**src/rtl/neureka_streamer_sequencer.sv**
```systemverilog
// -----------------------------------------------------------------------------
// neureka_streamer_sequencer
//
// Phase sequencer for the NEUREKA streamer. Each tile goes through its load
// phases and then the store phase on the shared TCDM path:
//   L0 (FEAT, or FEAT_WEIGHT when weights come from the weight port),
//   WEIGHT (only without the weight port), NORM (optional),
//   STREAMIN (optional), STORE.
// Every phase runs SETUP -> ISSUE -> WAIT -> DRAIN -> NEXT. That is at least
// 5 cycles per phase. Disabled phases take no cycles.
//
// Ports
//   clk_i, rst_ni        clock, synchronous active-low reset
//   clear_i              synchronous soft clear (same effect as reset)
//   start_i              job start, sampled only in IDLE
//   n_tiles_i            tiles in the job (0 is treated as 1)
//   wmem_sel_i           use the dedicated weight port (FEAT_WEIGHT phase)
//   norm_en_i            include the NORM phase
//   streamin_en_i        include the STREAMIN phase
//   src_done_i           source finished its address stream (pulse)
//   wsrc_done_i          weight-port source finished (pulse)
//   sink_done_i          sink finished (pulse)
//   fifo_empty_i         TCDM FIFO empty
//   ld_st_mux_sel_o      0 = load, 1 = store
//   ld_which_o           load phase select (0 FEAT .. 4 FEAT_WEIGHT)
//   wmem_sel_o           latched copy of wmem_sel_i
//   src_req_o            one-cycle source start pulse
//   sink_req_o           one-cycle sink start pulse
//   clear_source_o       one-cycle source clear pulse
//   clear_sink_o         one-cycle sink clear pulse
//   clear_fifo_o         one-cycle FIFO clear pulse (drain timeout)
//   tile_idx_o           current tile
//   busy_o               high when not IDLE
//   done_o               one-cycle pulse at job end
//   err_o                sticky drain-timeout flag, cleared by an accepted start
// -----------------------------------------------------------------------------
module neureka_streamer_sequencer #(
  parameter int unsigned TILE_CNT_W    = 16,
  parameter int unsigned DRAIN_TIMEOUT = 255
) (
  input  logic                  clk_i,
  input  logic                  rst_ni,
  input  logic                  clear_i,
  input  logic                  start_i,
  input  logic [TILE_CNT_W-1:0] n_tiles_i,
  input  logic                  wmem_sel_i,
  input  logic                  norm_en_i,
  input  logic                  streamin_en_i,
  input  logic                  src_done_i,
  input  logic                  wsrc_done_i,
  input  logic                  sink_done_i,
  input  logic                  fifo_empty_i,
  output logic                  ld_st_mux_sel_o,
  output logic [2:0]            ld_which_o,
  output logic                  wmem_sel_o,
  output logic                  src_req_o,
  output logic                  sink_req_o,
  output logic                  clear_source_o,
  output logic                  clear_sink_o,
  output logic                  clear_fifo_o,
  output logic [TILE_CNT_W-1:0] tile_idx_o,
  output logic                  busy_o,
  output logic                  done_o,
  output logic                  err_o
);

  typedef enum logic [2:0] {
    S_IDLE, S_SETUP, S_ISSUE, S_WAIT, S_DRAIN, S_NEXT
  } state_e;

  // The load phase encodings match ld_which_o. STORE is internal only.
  typedef enum logic [2:0] {
    PH_FEAT        = 3'd0,
    PH_WEIGHT      = 3'd1,
    PH_NORM        = 3'd2,
    PH_STREAMIN    = 3'd3,
    PH_FEAT_WEIGHT = 3'd4,
    PH_STORE       = 3'd5
  } phase_e;

  // The drain counter only has to count up to DRAIN_TIMEOUT-1.
  localparam int unsigned DCNT_W = (DRAIN_TIMEOUT > 1) ? $clog2(DRAIN_TIMEOUT) : 1;
  localparam logic [DCNT_W-1:0] DCNT_LAST =
    DCNT_W'((DRAIN_TIMEOUT == 0) ? 0 : DRAIN_TIMEOUT - 1);
  localparam logic TIMEOUT_EN = (DRAIN_TIMEOUT != 0);

  state_e                state_q, state_d;
  phase_e                phase_q, phase_d;
  logic                  phase_load;
  logic [TILE_CNT_W-1:0] n_last_q;
  logic                  wmem_q, norm_q, stin_q;
  logic [TILE_CNT_W-1:0] tile_q;
  logic                  done_seen_q, wsrc_seen_q;
  logic [DCNT_W-1:0]     dcnt_q;
  logic                  err_q;

  logic cfg_load, tile_clr, tile_inc, err_set;
  logic is_store, main_done_now, wait_met, timeout_hit, last_tile;

  // Load phases after cur, in fixed order. FEAT only occurs without the weight
  // port, so WEIGHT always follows it directly.
  function automatic phase_e after_phase(input phase_e cur, input logic nm,
                                         input logic si);
    phase_e nxt;
    nxt = PH_STORE;
    if (si && (cur inside {PH_FEAT, PH_FEAT_WEIGHT, PH_WEIGHT, PH_NORM})) nxt = PH_STREAMIN;
    if (nm && (cur inside {PH_FEAT, PH_FEAT_WEIGHT, PH_WEIGHT}))          nxt = PH_NORM;
    if (cur == PH_FEAT)                                                   nxt = PH_WEIGHT;
    return nxt;
  endfunction

  assign is_store      = (phase_q == PH_STORE);
  assign main_done_now = is_store ? sink_done_i : src_done_i;
  // A done in the current WAIT cycle counts as well as one captured earlier.
  // WAIT can then exit in its first cycle.
  assign wait_met      = (done_seen_q | main_done_now) &&
                         ((phase_q != PH_FEAT_WEIGHT) | wsrc_seen_q | wsrc_done_i);
  assign timeout_hit   = TIMEOUT_EN && !fifo_empty_i && (dcnt_q == DCNT_LAST);
  assign last_tile     = (tile_q == n_last_q);

  // NOTE: every signal gets a default at the top of the block, so a path that
  // does not assign it cannot infer a latch.
  always_comb begin
    state_d        = state_q;
    phase_d        = phase_q;
    phase_load     = 1'b0;
    cfg_load       = 1'b0;
    tile_clr       = 1'b0;
    tile_inc       = 1'b0;
    err_set        = 1'b0;
    src_req_o      = 1'b0;
    sink_req_o     = 1'b0;
    clear_source_o = 1'b0;
    clear_sink_o   = 1'b0;
    clear_fifo_o   = 1'b0;
    done_o         = 1'b0;

    case (state_q)
      S_IDLE: begin
        if (start_i) begin
          cfg_load   = 1'b1;
          tile_clr   = 1'b1;
          phase_d    = wmem_sel_i ? PH_FEAT_WEIGHT : PH_FEAT;
          phase_load = 1'b1;
          state_d    = S_SETUP;
        end
      end
      S_SETUP: begin
        clear_source_o = !is_store;
        clear_sink_o   = is_store;
        state_d        = S_ISSUE;
      end
      S_ISSUE: begin
        src_req_o  = !is_store;
        sink_req_o = is_store;
        state_d    = S_WAIT;
      end
      S_WAIT: begin
        if (wait_met) state_d = S_DRAIN;
      end
      S_DRAIN: begin
        // If the FIFO empties in the timeout cycle, the timeout does not count.
        if (fifo_empty_i) begin
          state_d = S_NEXT;
        end else if (timeout_hit) begin
          clear_fifo_o = 1'b1;
          err_set      = 1'b1;
          state_d      = S_NEXT;
        end
      end
      S_NEXT: begin
        phase_load = 1'b1;
        state_d    = S_SETUP;
        if (!is_store) begin
          phase_d = after_phase(phase_q, norm_q, stin_q);
        end else if (last_tile) begin
          done_o  = 1'b1;
          phase_d = PH_FEAT;  // so the selects read 0 again in IDLE
          state_d = S_IDLE;
        end else begin
          tile_inc = 1'b1;
          phase_d  = wmem_q ? PH_FEAT_WEIGHT : PH_FEAT;
        end
      end
      default: state_d = S_IDLE;
    endcase
  end

  // NOTE: sequential state is written only with non-blocking assignments.
  // Flops then all update together at the edge, whatever the evaluation order.
  always_ff @(posedge clk_i) begin
    if (!rst_ni || clear_i) begin
      state_q     <= S_IDLE;
      phase_q     <= PH_FEAT;
      n_last_q    <= '0;
      wmem_q      <= 1'b0;
      norm_q      <= 1'b0;
      stin_q      <= 1'b0;
      tile_q      <= '0;
      done_seen_q <= 1'b0;
      wsrc_seen_q <= 1'b0;
      dcnt_q      <= '0;
      err_q       <= 1'b0;
    end else begin
      state_q <= state_d;
      if (phase_load) phase_q <= phase_d;

      if (cfg_load) begin
        n_last_q <= (n_tiles_i == '0) ? '0 : n_tiles_i - TILE_CNT_W'(1);
        wmem_q   <= wmem_sel_i;
        norm_q   <= norm_en_i;
        stin_q   <= streamin_en_i;
      end

      if (tile_clr)      tile_q <= '0;
      else if (tile_inc) tile_q <= tile_q + TILE_CNT_W'(1);

      // Done pulses are captured only while the phase is in flight.
      if (state_q == S_SETUP) begin
        done_seen_q <= 1'b0;
        wsrc_seen_q <= 1'b0;
      end else if (state_q == S_ISSUE || state_q == S_WAIT) begin
        if (main_done_now) done_seen_q <= 1'b1;
        if (wsrc_done_i)   wsrc_seen_q <= 1'b1;
      end

      if (state_q != S_DRAIN)                     dcnt_q <= '0;
      else if (TIMEOUT_EN && dcnt_q != DCNT_LAST) dcnt_q <= dcnt_q + DCNT_W'(1);

      if (cfg_load)     err_q <= 1'b0;
      else if (err_set) err_q <= 1'b1;
    end
  end

  assign ld_st_mux_sel_o = is_store;
  assign ld_which_o      = is_store ? 3'd0 : phase_q;
  assign wmem_sel_o      = wmem_q;
  assign tile_idx_o      = tile_q;
  assign busy_o          = (state_q != S_IDLE);
  assign err_o           = err_q;

endmodule
```
**config.mk**
```make
export PLATFORM = asap7
export DESIGN_NAME = neureka_streamer_sequencer
export DESIGN_NICKNAME = d
export VERILOG_FILES = /design/src/rtl/neureka_streamer_sequencer.sv
export SDC_FILE = /design/constraint.sdc
export NUM_CORES = 1
export LEC_CHECK = 0
export ABC_AREA = 1
export ABC_CLOCK_PERIOD_IN_PS = 560
export BUFFER_PORTS_ARGS = -buffer_cell BUFx4_ASAP7_75t_R
export CORE_MARGIN = 1
export CORE_UTILIZATION = 40
export CORNER = BC
export CTS_BUF_LIST = BUFx4_ASAP7_75t_R
export CTS_CLUSTER_DIAMETER = 40
export CTS_CLUSTER_SIZE = 16
export DETAILED_ROUTE_END_ITERATION = 10
export SYNTH_ARGS = -nofsm -noshare
export SYNTH_HDL_FRONTEND = slang
export SYNTH_SLANG_ARGS = --single-unit
```
**constraint.sdc**
```tcl
# times in ps, capacitances in fF
create_clock -name clk_i -period 560 [get_ports clk_i]
set_clock_uncertainty 20 [all_clocks]
set_input_delay 112 -clock clk_i [delete_from_list [all_inputs] [get_ports clk_i]]
set_output_delay 112 -clock clk_i [all_outputs]
set_load 1 [all_outputs]
```
==> flow_summary.ini, run 1 <==
[synth]
synthTopCellsByArea = DFFHQNx1 30%, OAI21x1 11%, NAND2x1 8.9%
yosys_warnings = 1
ys_top_cells_by_count = 57 x INVx1, 52 x DFFHQNx1, 51 x NAND2x1
syn-num-nets = 443
synth.ff_latch_count = 52
syn_avg_cell_area_sq_um = 0.120
syn_inst = 416
synth_largest_area_cell = DFFHQNx1
ys_types = 26
synth.most_common_cell = INVx1
async_flop_share = 0
netlist_area_sq_um = 49.8
synth_ff_type = DFFHQNx1
synth_top_area_frac = 0.304
synth_seq_area_share = 0.304

[drt]
ant_nets = 0
post_drt_wl_per_cell_microns = 1.59
first_pass_iters = 2
viasPerCell = 6.12
route.vias.total = 3367
route.m4.wl_microns = 46
drcViolationCount = 0
wl_microns = 876
drt-m2-wl_microns = 371
m3_length_microns = 425
drt-initial-drc-count = 20

[critical_path]
cp.arrival_ps = 223
path_max_fanout = 5
slowest_delay_ps = 55
cp_num_buf_inv = 1
path_delay_family = simple AND/OR/NAND/NOR gates
start_kind = register
slowest_stage = DFFHQNx1
end_kind = output port
path_class = register to output port
crit_chain = XNOR2x2 -> NAND2x1 -> NOR2x1 -> NAND2x1 -> OR2x2 -> NOR2x1 -> AND2x2 -> BUFx4
required_ps = 428

[clock_tree]
cts_buffers = 5
cts_root_buffer = BUFx4
cts_tree = built
cts.sink_count = 52
htree_levels = 2
cts_resized = 0
cts_max_path_buffers = 2
path_clk_slew_ps = 21
cts_hold_repair.buffers = 0
clock_latency_ps = 45
postCtsSetupRepairBufs = 0

[global_routing]
grt_max_degree = 20
grt_pass1_wl_microns = 1490
grt_util_m4 = 0.0211
grt_overflow_total = 0
first_global_vias = 3320
m2_usage = 0.143
grt_use_total = 0.0654
use_m3 = 0.130
top_usage_layer = M2

[floorplanning]
die_w_microns = 13.2
start_util = 0.405
die_area_sq_um = 173
rows = 41
io_pins = 56
core_area_sq_um = 123
dieHeight_microns = 13.2

[place]
io_buffers = 55
numPlacedInstances = 543
place_area_sq_um = 57.0
dp_hpwl_microns = 704
place_congestion = 0.522

[pwr]
power_density_nw_per_um2 = 4520
p_leak_uw = 0.0370
ir_worst_vdd_v = 0.00237

[timing]
setup_tns_ps = 0
max_freq_mhz = 2810
holdWs_ps = 24.5
finalCriticalPeriod_ps = 355
rsz0062_at_grt = false
period_share = 0.635
hold_viol = 0
finalSetupViolCount = 0
slew_violations = 0
relSlewSlack = 0.470
worstMarginPinSlew_ps = 170

[final_layout]
antenna_cells = 0
synthToLayoutAreaGrowth_pct = 15.7
finalNonFillerCells = 550
stdcell_area_sq_um = 57.7
drive_gt1_frac = 0.299
num-nets-final = 495

[outcome]
status = finished, final reports clean

[min_path]
hold_path_class = register to register

[run]
cap_viol_max_count = 0
-- power breakdown --
part	leakage [uW]	switching, uW	internal [uW]
logic	0.0280	24.3	21.1
registers	0.00856	2.63	143
clock network	0.000489	43.9	26.4
total	0.0370	70.8	190
-- flip-flops by register name (all words and copies together), names as in the netlist --
register	flops
done_seen_q	1
state_q	3
norm_q	1
dcnt_q	8
err_o	1
wsrc_seen_q	1
wmem_sel_o	1
n_last_q	16
phase_q	3
stin_q	1
tile_idx_o	16
-- layout make-up --
type,instances,area (sq um)
Fill cell,657,65.5
Multi-Input combinational cell,294,31.1
Clock inverter,1,0.0583
Sequential cell,52,15.2
Clock buffer,6,0.612
Inverter,59,2.62
Tap cell,82,2.39
Timing Repair Buffer,56,5.70
-- cells in the final DEF, fill, tap and decap left out, drive strengths merged --
cell type / n
AO21: 17
OA21: 4
OA211: 4
XNOR2: 19
INV: 60
AND3: 25
NAND2: 51
AO22: 2
OR3: 1
OAI21: 47
BUF: 62
NAND3: 2
OR4: 6
DFFHQN: 52
AND2: 21
XOR2: 15
AOI21: 26
OR2: 16
NOR2: 37
AND5: 1
-- worst register-to-register path: cells and delay by family, from the launching register on --
kind	cells	stage delay (ps)
xor+xnor	1	43
simple gates	3	105
flops	1	57
buf+inv	2	95
-- through the flow --
stage	utilization	power, uW	setup slack [ps]
2_1_floorplan	-	184	265
3_3_place_gp	0.463	197	183
3_5_place_dp	0.463	197	180
4_1_cts	0.468	264	202
5_1_grt	0.468	270	195
6_report	0.468	261	205
-- final timing paths --
| kind | start | to | slack, ps | cells after the start |
|---|---|---|---|---|
| setup / recovery | tile_idx_o[13] | done_o | 205 | 8 |
| hold reg to reg | dcnt_q[5] | dcnt_q[5] | 25 | 2 |
| hold / removal | dcnt_q[5] | dcnt_q[5] | 25 | 2 |
| setup reg to reg | state_q[0] | tile_idx_o[0] | 229 | 6 |
-- kinds of logic (layout without fill, tap and decap cells) --
family                    Yosys count  after routing  share of synthesized area
AOI/OAI and AO/OA                 100            100                      0.223
DFF                                52             52                      0.304
buffers and inverters              70            122                     0.0714
and+or+nand+nor                   160            160                      0.290
xor gates and xnor gates           34             34                      0.111
-- layer usage --
metal | up-vias | part of all wire
M3 | 109 | 0.49
M4 | 44 | 0.053
M7 | - | 0
M2 | 1795 | 0.42
M1 | 1419 | -
M6 | 0 | 0
M5 | 0 | 0.037
No activity file was read; power rests on OpenSTA's default activity.
==> inputs of run 2 (changes only) <==
--- a/config.mk
+++ b/config.mk
@@ -5,8 +5,8 @@
 export SDC_FILE = /design/constraint.sdc
 export NUM_CORES = 1
 export LEC_CHECK = 0
-export ABC_AREA = 1
-export ABC_CLOCK_PERIOD_IN_PS = 560
+export ABC_AREA = 0
+export ABC_CLOCK_PERIOD_IN_PS = 308
 export BUFFER_PORTS_ARGS = -buffer_cell BUFx4_ASAP7_75t_R
 export CORE_MARGIN = 1
 export CORE_UTILIZATION = 40
==> constraint.sdc (replaced) <==
# times in ps, capacitances in fF
create_clock -name clk_i -period 308 [get_ports clk_i]
set_clock_uncertainty 20 [all_clocks]
set_input_delay 61.6 -clock clk_i [delete_from_list [all_inputs] [get_ports clk_i]]
set_output_delay 61.6 -clock clk_i [all_outputs]
set_load 1 [all_outputs]
==> run 2 against run 1 <==
Clock power is 96% higher. Global-route usage is 0.40 points higher. Total power is 85% higher. Via count is 8.4% lower. Clock-buffer cell count stayed put. Critical endpoint unchanged. Largest cell class unchanged.
==> flow_summary.ini, run 2 <==
[synth]
synth_largest_area_cell = DFFHQNx1
synthTopCellsByArea = DFFHQNx1 35%, XOR2x2 8.9%, AO21x1 6.2%
ys_top_cells_by_count = 52 x DFFHQNx1, 36 x INVx1, 31 x AO21x1
syn_avg_cell_area_sq_um = 0.129
async_flop_share = 0
ys_types = 34
synth_seq_area_share = 0.349
synth.ff_latch_count = 52
synth.most_common_cell = DFFHQNx1
synth_ff_type = DFFHQNx1
yosys_warnings = 1
netlist_area_sq_um = 43.4
synth_top_area_frac = 0.349
syn_inst = 338
syn-num-nets = 365

[pwr]
power_density_nw_per_um2 = 9180
switching_share = 0.266
p_leak_uw = 0.0353
p_seq_frac = 0.544
total_power_uw = 482
ir_worst_vdd_v = 0.00360
combPwrFrac = 0.170
power.internal_uw = 354
clkPwrFrac = 0.286
power.switching_uw = 128

[drt]
m3_length_microns = 375
wl_microns = 837
drt-initial-drc-count = 64
route.vias.total = 3084
route.m4.wl_microns = 53
post_drt_wl_per_cell_microns = 1.75
drt-m2-wl_microns = 371
ant_nets = 0
drcViolationCount = 0
viasPerCell = 6.44
first_pass_iters = 2

[floorplanning]
rows = 38
io_pins = 56
core_area_sq_um = 106
die_w_microns = 12.4
start_util = 0.408
die_area_sq_um = 154
dieHeight_microns = 12.4

[clock_tree]
cts_hold_repair.buffers = 0
cts_buffers = 5
clock_latency_ps = 44
htree_levels = 2
cts.sink_count = 52
path_clk_slew_ps = 22
cts_root_buffer = BUFx4
cts_max_path_buffers = 2
cts_tree = built

[final_layout]
synthToLayoutAreaGrowth_pct = 20.8
antenna_cells = 0
finalNonFillerCells = 479
drive_gt1_frac = 0.397
final_cell_mix = 60 x BUFx4, 49 x DFFHQNx1, 36 x INVx1
num-nets-final = 429
final_common_cell = BUFx4

[critical_path]
end_kind = output port
required_ps = 226
start_kind = register
r2r_slack_ps = 51
slowest_stage = DFFHQNx1
cp.arrival_ps = 225
crit_chain = XOR2x2 -> OR4x1 -> OR5x1 -> NOR2x1 -> AND2x2 -> BUFx6f
slowest_delay_ps = 48
path_max_fanout = 5
path_class = register to output port

[timing]
max_freq_mhz = 3260
worstMarginPinSlew_ps = 60.5
setup_tns_ps = 0
period_share = 0.994
slew_violations = 0
finalCriticalPeriod_ps = 306
holdWs_ps = 18.7
relSlewSlack = 0.811
hold_viol = 0
rsz0062_at_grt = true
finalSetupViolCount = 0

[global_routing]
grt_max_degree = 18
grt_pass1_wl_microns = 1390
grt_util_m4 = 0.0189
first_global_vias = 2993
grt_overflow_total = 0
grt_use_total = 0.0694
use_m3 = 0.127
m2_usage = 0.170
top_usage_layer = M2

[place]
dp_hpwl_microns = 660
place_congestion = 0.536
io_buffers = 55
numPlacedInstances = 465

[outcome]
status = finished, final reports clean

[run]
cap_viol_max_count = 0

[min_path]
hold_path_class = register to register
==> run 2: cell types whose count changed in the layout (fill, tap and decap cells not counted), moves of 8 or more <==
| cell | previous run | this run |
|---|---|---|
| NOR2x1 | 34 | 10 |
| AND2x4 | 0 | 8 |
| AOI21x1 | 26 | 11 |
| BUFx3 | 1 | 14 |
| OAI21x1 | 47 | 9 |
| OR5x1 | 0 | 8 |
| OR2x2 | 16 | 6 |
| XOR2x2 | 15 | 24 |
| NAND2x1 | 51 | 21 |
| OR3x1 | 1 | 19 |
| XNOR2x2 | 12 | 2 |
| INVx1 | 57 | 36 |
| AO21x1 | 17 | 31 |
| OAI22x1 | 0 | 9 |
==> run 2: logic make-up after synthesis <==
logic type | after synthesis | share of synthesized area
compound gates | 80 | 0.203
buf+inv | 51 | 0.0634
simple gates | 129 | 0.289
xor+xnor | 26 | 0.0960
flops | 52 | 0.349
==> run 2: final timing paths <==
check,startpoint,end,cells after the start
min reg2reg,n_last_q[4],n_last_q[4],1
max,tile_idx_o[4],done_o,6
max reg2reg,n_last_q[0],tile_idx_o[5],9
min,n_last_q[4],n_last_q[4],1
==> run 2: per-stage QoR <==
stage / utilization / cell area [sq um] / setup WS, ps
6_report: 0.493 / 52.5 / 1.71
5_1_grt: 0.493 / 52.5 / -3.06
4_1_cts: 0.491 / 52.2 / -1.11
3_5_place_dp: 0.480 / 51.1 / 17.9
3_3_place_gp: 0.480 / 51.1 / 20.2
2_1_floorplan: - / 43.4 / 21.9
==> run 2: per-layer routing <==
layer,share of wire,vias to the layer above
M5,0.042,0
M4,0.063,32
M2,0.44,1631
M1,-,1291
M7,0,-
M6,0,0
M3,0.45,130
==> run 2: critical path, delay by kind of cell (launching register included) <==
family	cells	cell delay [ps]
DFF	1	48
buffers and inverters	1	12
xor gates and xnor gates	1	22
and+or+nand+nor	4	98
==> run 2: area by class of cell <==
type / instances / area, sq um
Fill cell: 572 / 53.9
Clock buffer: 6 / 0.612
Clock inverter: 2 / 0.190
Inverter: 38 / 1.69
Multi-Input combinational cell: 235 / 25.5
Sequential cell: 52 / 15.2
Tap cell: 76 / 2.22
Timing Repair Buffer: 70 / 7.03
==> run 2: power by group through the flow <==
stage          Combinational, uW  Clock (uW)  Sequential (uW)
3_3_place_gp                78.0           0              273
5_1_grt                     85.0         147              263
3_5_place_dp                78.5           0              273
2_1_floorplan               55.0           0              271
6_report                    81.7         138              262
4_1_cts                     80.1         141              262
==> run 2: repair_timing <==
action                                  4_1_cts  5_1_grt
cloned                                        0        0
gates resized for setup                       4        1
endpoints found under the setup margin        1        1
setup buffers                                 3        3
pin swaps                                     4        7
